===== config.mk =====
export PLATFORM = ihp-sg13g2
export DESIGN_NAME = param_fifo_sram
export DESIGN_NICKNAME = d
export VERILOG_FILES = /design/src/rtl/param_fifo_sram.sv
export SDC_FILE = /design/constraint.sdc
export NUM_CORES = 1
export LEC_CHECK = 0
export ABC_AREA = 1
export BUFFER_PORTS_ARGS = -buffer_cell sg13g2_buf_4
export CORE_MARGIN = 20
export CORE_UTILIZATION = 50
export CTS_BUF_LIST = sg13g2_buf_2 sg13g2_buf_4 sg13g2_buf_8
export CTS_CLUSTER_DIAMETER = 200
export DETAILED_ROUTE_END_ITERATION = 8
export HOLD_SLACK_MARGIN = 0.12
export PLACE_DENSITY = 0.73
export SLEW_MARGIN = 20
export SYNTH_ARGS = -nofsm -noshare
export SYNTH_HDL_FRONTEND = slang
export SYNTH_SLANG_ARGS = --single-unit
export TNS_END_PERCENT = 20

===== constraint.sdc =====
create_clock -name clk -period 1.1 [get_ports clk]
set_input_delay 0.22 -clock clk [delete_from_list [all_inputs] [get_ports clk]]
set_output_delay 0.22 -clock clk [all_outputs]
set_load 0.02 [all_outputs]

===== src/rtl/param_fifo_sram.sv =====
// Parametrised single-clock FIFO on a register-array SRAM. It has a non-power-of-two depth,
// an occupancy count, threshold flags, sticky overflow/underflow flags and a selectable FWFT read mode.
module param_fifo_sram #(
  parameter int unsigned BITS       = 12,
  parameter int unsigned WORD_DEPTH = 8,
  parameter int unsigned ADDR_WIDTH = 3,
  parameter int unsigned AFULL_TH   = 6,
  parameter int unsigned AEMPTY_TH  = 2,
  parameter bit          FWFT       = 1'b0
) (
  input  logic                  clk,
  input  logic                  rst,
  input  logic                  write,
  input  logic                  read,
  input  logic [BITS-1:0]       data_in,
  input  logic                  clr_flags,
  output logic [BITS-1:0]       data_out,
  output logic                  data_valid,
  output logic                  full,
  output logic                  empty,
  output logic                  almost_full,
  output logic                  almost_empty,
  output logic [ADDR_WIDTH:0]   count,
  output logic                  overflow,
  output logic                  underflow
);

  localparam logic [ADDR_WIDTH-1:0] LastAddr = ADDR_WIDTH'(WORD_DEPTH - 1);
  localparam logic [ADDR_WIDTH:0]   DepthCnt = (ADDR_WIDTH + 1)'(WORD_DEPTH);
  localparam logic [ADDR_WIDTH:0]   AfullCnt = (ADDR_WIDTH + 1)'(AFULL_TH);
  localparam logic [ADDR_WIDTH:0]   AemptyCnt = (ADDR_WIDTH + 1)'(AEMPTY_TH);

  logic [BITS-1:0]       mem [WORD_DEPTH];
  logic [ADDR_WIDTH-1:0] wr_ptr, rd_ptr;
  logic [ADDR_WIDTH:0]   cnt_q, cnt_d;
  logic [BITS-1:0]       dout_q;
  logic                  valid_q;
  logic                  full_q, empty_q, afull_q, aempty_q;
  logic                  ovf_q, unf_q;
  logic                  rd_acc, wr_acc;

  assign rd_acc = read & ~empty_q;
  // A write into a full FIFO is accepted only when a read frees a slot in the same cycle.
  assign wr_acc = write & (~full_q | rd_acc);

  always_comb begin
    cnt_d = cnt_q;
    if (wr_acc && !rd_acc) begin
      cnt_d = cnt_q + 1'b1;
    end else if (rd_acc && !wr_acc) begin
      cnt_d = cnt_q - 1'b1;
    end
  end

  // Memory has no reset; the content is invalidated through the pointers and the count.
  always_ff @(posedge clk) begin
    if (!rst && wr_acc) begin
      mem[wr_ptr] <= data_in;
    end
  end

  always_ff @(posedge clk) begin
    if (rst) begin
      wr_ptr   <= '0;
      rd_ptr   <= '0;
      cnt_q    <= '0;
      dout_q   <= '0;
      valid_q  <= 1'b0;
      full_q   <= 1'b0;
      empty_q  <= 1'b1;
      afull_q  <= (AFULL_TH == 0);
      aempty_q <= 1'b1;
      ovf_q    <= 1'b0;
      unf_q    <= 1'b0;
    end else begin
      if (wr_acc) begin
        wr_ptr <= (wr_ptr == LastAddr) ? '0 : wr_ptr + 1'b1;
      end
      if (rd_acc) begin
        rd_ptr <= (rd_ptr == LastAddr) ? '0 : rd_ptr + 1'b1;
        dout_q <= mem[rd_ptr];
      end
      valid_q  <= rd_acc;
      cnt_q    <= cnt_d;
      full_q   <= (cnt_d == DepthCnt);
      empty_q  <= (cnt_d == '0);
      afull_q  <= (cnt_d >= AfullCnt);
      aempty_q <= (cnt_d <= AemptyCnt);
      ovf_q    <= (write & ~wr_acc) | (ovf_q & ~clr_flags);
      unf_q    <= (read & ~rd_acc) | (unf_q & ~clr_flags);
    end
  end

  // In fall-through mode the head word is presented directly; when empty, the last popped word is held.
  assign data_out     = (FWFT && !empty_q) ? mem[rd_ptr] : dout_q;
  assign data_valid   = FWFT ? ~empty_q : valid_q;
  assign full         = full_q;
  assign empty        = empty_q;
  assign almost_full  = afull_q;
  assign almost_empty = aempty_q;
  assign count        = cnt_q;
  assign overflow     = ovf_q;
  assign underflow    = unf_q;

endmodule


# == After elaboration in Yosys (flattened, before gate mapping) ==
# Memories as Yosys holds them, arrays and structs flattened. A register that Yosys moved wholly into a read port is not among the register bits.
# Cells that the tools add are included.
# word_totals
input_bits,17
output_inout_bits,23
n_memories,1
ram_bits,96
word_cells,47
ff_bits,17
# mem_list
memory,depth,word_bits,read_ports,rd_clocked_by_memory_dff,write_ports,line,source
mem,8,12,1,1,1,33,logic [BITS-1:0] mem [WORD_DEPTH];
# op_classes
n_bitwise,14
n_reduce_logical,7
muxes,6
n_lt_le_gt_ge,2
addsub,4
eq_ne,3
# ops
operator,n
$mux W4,2
$add A3 B1 Y3 const B,2
$and A1 B1 Y1,6
$eq A3 B3 Y1 const B,2
$mux W3,2
$not A1 Y1,5
$add A4 B1 Y4 const B,1
$eq A4 B4 Y1 const B,1
$ge A4 B3 Y1 const B,1
$le A4 B2 Y1 const B,1
$logic_not A4 Y1,1
$sub A4 B1 Y4 const B,1
$logic_and A1 B1 Y1,3
$logic_not A1 Y1,3
$or A1 B1 Y1,3
$mux W1,2

# == Depth between registers and ports, before layout ==
# Gate-level depths: netlist (run 1).
# depth
depth_word,9
ltp_mapped,11
depth_no_buf,10

# == Worst setup path before layout (run 1) ==
# Ideal clock, no wire load.
# synth_timing
kind,register to register
from,register empty_q (netlist: empty)
to,memory mem[3][10]
arrival_time_ns,1.056
setup_slack_ns,-0.083
stages_incl_launch_ff,11
setup_time_ns,0.127
required_time_ns,0.973
synth_period_minus_slack_ns,1.183
path_buffers,3
cell_sequence,dfrbpq_1 -> inv_2 -> nand2_2 -> a21oi_2 -> and2_1 -> buf_2 -> and2_1 -> buf_8 -> nand2_2 -> buf_4 -> o21ai_1
# synth_via
elab_chain_cells,7
# synth_rtl
element,line,source
from (decl),38,"logic full_q, empty_q, afull_q, aempty_q;"
from (signal assigned),86,empty_q <= (cnt_d == '0);
$not A1 Y1,--,
$and A1 B1 Y1,42,assign rd_acc = read & ~empty_q;
$or A1 B1 Y1,44,assign wr_acc = write & (~full_q | rd_acc);
$and A1 B1 Y1,44,
$logic_and A1 B1 Y1,57,if (!rst && wr_acc) begin
$mux W1,57,
$mux W1 (implied by the code),58,mem[wr_ptr] <= data_in;
to (decl),33,
# No other way between the ends.

# == Worst setup path after layout (run 1) ==
# layout_timing
from,register empty_q (netlist: empty)
to,memory mem[5][9]
# The elaborated chain is that of the path after synthesis.

==> impl_metrics.csv, run 1 <==
group,metric,value,unit
pwr,swShare,20.96,%
die,start_util,51.86,%
pwr,p_sw,3.121,mW
pwr,power_density,1043,nW/um^2
route,drt_iter0_drc,284,
sta,fanout_violations,1,
place,io_buffers,39,
logic_synthesis,synth_commonest_cells,"nand2_1, dfrbpq_1, o21ai_1",
grt,grt_pass1_vias,5168,
route,detail-route-antenna-nets,0,
logic_synthesis,syn_area_per_cell,16.30,um^2
pwr,p_int,11.77,mW
clock_tree,worstSkewPairLatency,0.29,ns
worst_setup_path,reg2reg_from,"empty",
pwr,clkPwrFrac,32.4,%
worst_setup_path,worstSetupStartpoint,"empty",
clock_tree,cts_buffer_depth,3,
route,routed_wirelength,21460,um
grt,grt_max_degree,17,
route,drt_pass1_iterations,5,
grt,antenna_found_initial,0,
pwr,peakVddDrop,8.977,mV
logic_synthesis,postSynthCellCount,641,
clock_tree,cts_root_buf,"buf_8",
worst_setup_path,crit_arrival,1.28,ns
logic_synthesis,synth_cell_type_count,24,
finish,diodes,0,
sta,finClkSkew,0.004654,ns
worst_setup_path,r2r-end,"mem[5][9]",
sta,max_slew.worst_pin.slew,0.2204,ns
sta,finalSetupViolCount,13,
sta,rsz0062_at_grt,"yes",
grt,grt_pass1_wl,33170,um
logic_synthesis,synth.most_common_cell,"nand2_1",
clock_tree,clock-sinks,125,
worst_setup_path,cp.required,1.24,ns
worst_setup_path,start_kind,"flip-flop",
die,coreArea,20140,um^2
worst_setup_path,rrSetupSlack,-0.04,ns
logic_synthesis,synth_seq_cells,125,
pwr,total_power,14.89,mW
pwr,leakage,477.5,nW
route,wl_per_cell,23.25,um
logic_synthesis,synth_area_leaders,"dfrbpq_1, nand2_1, o21ai_1, nand3_1, nand2b_1",
die,dieArea,34050,um^2
worst_hold_path,min_path_type,"primary input to flip-flop",
grt,grt_use_total,8.456,%
die,pin_count,40,
worst_setup_path,endpoint_kind,"flip-flop",
sta,slew_headroom,91.21,%
sta,timing.final.crit_period,1.139,ns
logic_synthesis,synth_area,10450,um^2
die,die_x,184.5,um
worst_setup_path,path_class,"flip-flop to flip-flop",
route,vias,5127,
logic_synthesis,ys_warn_count,1,
sta,maxSlewViolCount,0,
logic_synthesis,ys_seq_area_share,58.63,%
worst_setup_path,crit_path_end,"mem[5][9]",
die,tap_cells,0,
status,status,"complete, but fails checks",
finish,drive_gt1_share,20.37,%
die,die_y,184.5,um
finish,nets,938,
die,rows,37,
worst_setup_path,path_max_fanout,8,
finish,area_growth,36.69,%
logic_synthesis,synth_top_area_share,58.63,%
route,viasPerCell,5.555,
logic_synthesis,synth_top_flop_cell,"dfrbpq_1",
status,violations,"max-fanout violations, negative setup slack",
sta,post-route-period-util,103.5,%
clock_tree,path_clk_slew,0.02,ns
worst_setup_path,reg2reg_depth,8,
pwr,p_comb_share,16.4,%
sta,fmax,878.0,MHz
place,post-place-ws,-0.1461,ns
pwr,seqPwrFrac,51.2,%
route,drc,0,
clock_tree,htreeDepth,5,
grt,overflow,0,
clock_tree,cts_tree,"built",
logic_synthesis,yosysTopAreaCell,"dfrbpq_1",
job,maxCapViolCount,0,
sta,fin_ws,-0.03897,ns
sta,hold_viol,0,
place,gp_routability_congestion,0.4729,
place,dp_hpwl,15450,um
clock_tree,numCtsBuffers,49,
[per-layer routing]
layer	track usage, %	vias up	wire (um)
Metal5	0	-	25
Metal4	0.1998	4	1086
Metal3	13.57	173	9224
Metal2	20.92	2275	11120
Metal1	-	2675	-
[power by group through the flow]
stage | clock network (mW) | logic, mW | registers [mW]
final | 4.82 | 2.44 | 7.63
after global routing | 5.10 | 2.70 | 7.69
after CTS | 4.86 | 2.16 | 7.63
after detailed placement | 0 | 2.09 | 7.68
after global placement | 0 | 2.03 | 7.65
after floorplan | 0 | 1.21 | 7.69
[layout by cell type (no fill, tap or decap), drive strengths merged, types with 21 or more instances in the layout]
| master | Yosys | final |
|---|---|---|
| buf | 43 | 197 |
| nand2 | 145 | 145 |
| tiehi | 1 | 125 |
| dfrbpq | 125 | 125 |
| o21ai | 104 | 104 |
| nand3 | 68 | 68 |
| nand2b | 49 | 49 |
| a21oi | 32 | 32 |
| inv | 27 | 30 |
| nor2 | 21 | 21 |
[repair_timing]
item	in CTS	in global routing
hold buffers	1	0
hold endpoints to repair	3	0
setup buffers	3	9
gates resized for setup	10	60
setup endpoints to repair	40	104
pin swaps	5	28
[registers in the layout, indices dropped and copies added (netlist names)]
signal	count
almost_empty	1
almost_full	1
count	4
data_out	12
data_valid	1
empty	1
full	1
mem	96
overflow	1
rd_ptr	3
underflow	1
wr_ptr	3
[critical path, stage by stage, from the launching register on]
cell and delay, ns:
dfrbpq_2 0.18, inv_2 0.03, nand2_2 0.08, a21oi_2 0.10, buf_2 0.12, nand3_1 0.14
buf_2 0.14, buf_8 0.09, o21ai_1 0.11
[cells by family after synthesis]
group | after synthesis | share of synthesized area (%)
simple gates | 296 | 22.98
compound gates | 147 | 13.01
flops | 125 | 58.63
buf+inv | 70 | 5.038
other cells | 1 | 0.06948
xor+xnor | 2 | 0.2779
[per-stage QoR]
stage / cell area [um^2] / TNS, ns / util, % / hold WS, ns / cells
after floorplan: 11350 / -1.074 / - / 0.2657 / 765
after global placement: 12580 / -5.106 / 62.48 / 0.2745 / 857
after detailed placement: 12580 / -7.733 / 62.48 / 0.2786 / 857
after CTS: 13830 / -0.1129 / 68.68 / 0.1422 / 914
after global routing: 14280 / -6.392 / 70.89 / 0.1521 / 923
final: 14280 / -0.1384 / 70.89 / 0.1581 / 923
[final cells by class]
type                       instances  area (um^2)
timing repair buffer             148         2014
fill                             904         5862
sequential                       125         6129
tie                              125        907.2
clock buffer                      50         1165
multi-input combinational        445         3881
inverter                          27        165.1
clock inverter                     3        16.33
[worst min-delay path by stage]
| stage | slack [ns] | end | cells after the start | start |
|---|---|---|---|---|
| 5_1_grt | 0.15 | overflow | 4 | clr_flags |
| 3_3_place_gp | 0.27 | mem[5][6] | 2 | mem[5][6] |
| 2_1_floorplan | 0.27 | mem[0][10] | 2 | mem[0][10] |
| 6_report | 0.16 | overflow | 4 | clr_flags |
| 4_1_cts | 0.14 | overflow | 4 | clr_flags |
| 3_5_place_dp | 0.28 | mem[4][8] | 2 | mem[4][8] |
Power figures use the tool's default switching activity.
==> run 2, diff against run 1 <==
--- a/config.mk
+++ b/config.mk
@@ -8,12 +8,11 @@
 export ABC_AREA = 1
 export BUFFER_PORTS_ARGS = -buffer_cell sg13g2_buf_4
 export CORE_MARGIN = 20
-export CORE_UTILIZATION = 50
+export CORE_UTILIZATION = 35
 export CTS_BUF_LIST = sg13g2_buf_2 sg13g2_buf_4 sg13g2_buf_8
 export CTS_CLUSTER_DIAMETER = 200
 export DETAILED_ROUTE_END_ITERATION = 8
 export HOLD_SLACK_MARGIN = 0.12
-export PLACE_DENSITY = 0.73
 export SLEW_MARGIN = 20
 export SYNTH_ARGS = -nofsm -noshare
 export SYNTH_HDL_FRONTEND = slang
==> run 2 against run 1 <==
Effect of this change: the flow still finishes with violations (max-fanout violations, negative setup slack); non-clock buffer count increased by 8; sequential share of layout area decreased by 0.30 points; power decreased by 0.65%; clock skew increased by 0.0025 ns; first-iteration DRC count increased by 3.2%; global-route usage decreased by 2.0 points; count of clock-buffer cells in the layout unchanged.
==> impl_metrics.csv, run 2 (synthesis results as in run 1) <==
group,metric,value,unit
finish,area_growth,37.68,%
grt,grt_use_total,6.424,%
clock_tree,cts_buffer_depth,3,
worst_setup_path,crit_buf_inv,3,
route,detail-route-antenna-nets,0,
sta,finClkSkew,0.007166,ns
grt,grt_pass1_wl,33220,um
pwr,power_density,1029,nW/um^2
sta,hold_viol,0,
die,tap_cells,0,
finish,multiInputGateArea,3872,um^2
die,die_x,212.8,um
sta,maxSlewViolCount,0,
clock_tree,worstSkewPairLatency,0.31,ns
route,drc,0,
die,rows,44,
finish,seq_area,6131,um^2
grt,busiest_layer,"Metal2",
worst_hold_path,min_path_type,"primary input to flip-flop",
worst_setup_path,worst_path_most_repeated_cell,"nand2_2",
sta,rsz0062_at_grt,"yes",
worst_setup_path,path_max_fanout,7,
finish,nets,946,
worst_setup_path,reg2reg_depth,9,
finish,stdcell_count,931,
route,vias,5050,
clock_tree,path_clk_slew,0.03,ns
sta,slew_headroom,90.39,%
worst_setup_path,r2r-end,"mem[7][0]",
clock_tree,numCtsBuffers,49,
place,dp_hpwl,15430,um
place,io_buffers,39,
clock_tree,cts_tree,"built",
finish,drive_gt1_share,20.09,%
place,placed_cells,864,
grt,grtUsagemetal3,10.52,%
worst_hold_path,min_from,"clr_flags",
die,dieArea,45260,um^2
sta,timing.final.crit_period,1.108,ns
sta,fin_ws,-0.008492,ns
status,violations,"max-fanout violations, negative setup slack",
worst_setup_path,cp_top_family,"simple AND/OR/NAND/NOR gates",
pwr,total_power,14.80,mW
route,wl_per_cell,22.96,um
worst_setup_path,slowest_stage,"dfrbpq_2",
worst_setup_path,worstSetupStartpoint,"empty",
route,drt_iter0_drc,293,
worst_setup_path,start_kind,"flip-flop",
die,die_y,212.8,um
finish,largest_register_ffs,96,
sta,finalSetupViolCount,4,
grt,grt_pass1_vias,5190,
finish,layout.cells.most_common,"nand2_1",
die,start_util,36.45,%
sta,fmax,902.1,MHz
pwr,peakVddDrop,18.62,mV
job,maxCapViolCount,0,
worst_setup_path,max_stage_delay,0.19,ns
sta,post-route-period-util,100.8,%
worst_setup_path,crit_chain,"inv_2 -> nand2_2 -> a21oi_2 -> and2_1 -> and2_2 -> nand2_2 -> buf_8 -> buf_16 -> o21ai_1",
route,drt_pass1_iterations,4,
worst_setup_path,endpoint_kind,"flip-flop",
route,viasPerCell,5.424,
finish,largest_register,"mem",
worst_hold_path,holdPathStages,4,
place,post-place-ws,-0.1648,ns
status,status,"complete, but fails checks",
clock_tree,cts_root_buf,"buf_8",
finish,fin_util,50.18,%
sta,fin_setup_tns,-0.01954,ns
route,routed_wirelength,21380,um
worst_setup_path,cp.required,1.27,ns
sta,max_slew.worst_pin.slew,0.2411,ns
clock_tree,clock-sinks,125,
place,gp_routability_congestion,0.4942,
finish,diodes,0,
worst_setup_path,crit_arrival,1.28,ns
grt,overflow,0,
grt,grt_max_degree,17,
clock_tree,htreeDepth,5,
worst_hold_path,worst_hold_path.endpoint,"overflow",
finish,mostFrequentLayoutCells,"nand2_1, tiehi, dfrbpq_1",
pwr,leakage,986.3,nW
die,coreArea,28660,um^2
die,pin_count,40,
finish,nFillCells,1650,
worst_setup_path,rrSetupSlack,-0.008,ns
sta,fanout_violations,1,
grt,metal2_usage,15.73,%
worst_setup_path,reg2reg_from,"empty",
grt,antenna_found_initial,0,
worst_setup_path,path_class,"flip-flop to flip-flop",
grt,use_metal4,0.01967,%
-- run 2: timing repair --
action                                  in CTS  in global routing
endpoints found under the hold margin        0                  0
endpoints found under the setup margin      48                114
resized for setup                            4                 51
pin swaps                                    3                 13
setup buffers                                1                 13
hold buffers                                 0                  0
-- run 2: worst max-delay path by stage --
stage / to / slack, ns / depth (start not counted)
floorplan: mem[3][10] / -0.05 / 10
global placement: mem[2][3] / -0.17 / 7
detailed placement: mem[2][3] / -0.16 / 7
CTS: mem[3][10] / -0.03 / 8
global route: full / -0.11 / 10
finish: mem[7][0] / -0.008 / 9
-- run 2: final cells by class --
class	count	area share, %
clock buffer	50	8.100
clock inverter	3	0.1136
inverter	27	1.123
multi-input combinational	445	26.92
sequential	125	42.63
tie	125	6.308
timing repair buffer	156	14.80
-- run 2: power breakdown --
group          switching (mW)  internal, mW
clock network            1.55          3.27
logic                    1.23          1.10
registers               0.317          7.33
-- run 2: metal layers --
layer | part of all wire (%) | wire (um)
Metal2 | 53 | 11290
Metal3 | 44 | 9475
Metal4 | 2.9 | 615
Metal5 | 0 | 0
-- run 2: worst reg2reg max path: stages (launching register included) --
cell and delay [ns]:
dfrbpq_2 0.19, inv_2 0.03, nand2_2 0.07, a21oi_2 0.10
and2_1 0.11, and2_2 0.12, nand2_2 0.07, buf_8 0.11
buf_16 0.09, o21ai_1 0.09
-- run 2: per-stage QoR --
step,hold slack (ns),area [um^2]
after floorplan,0.2657,11350
after global placement,0.2739,12710
after detailed placement,0.2782,12710
after CTS,0.1312,13910
after global routing,0.1383,14380
final,0.1503,14380
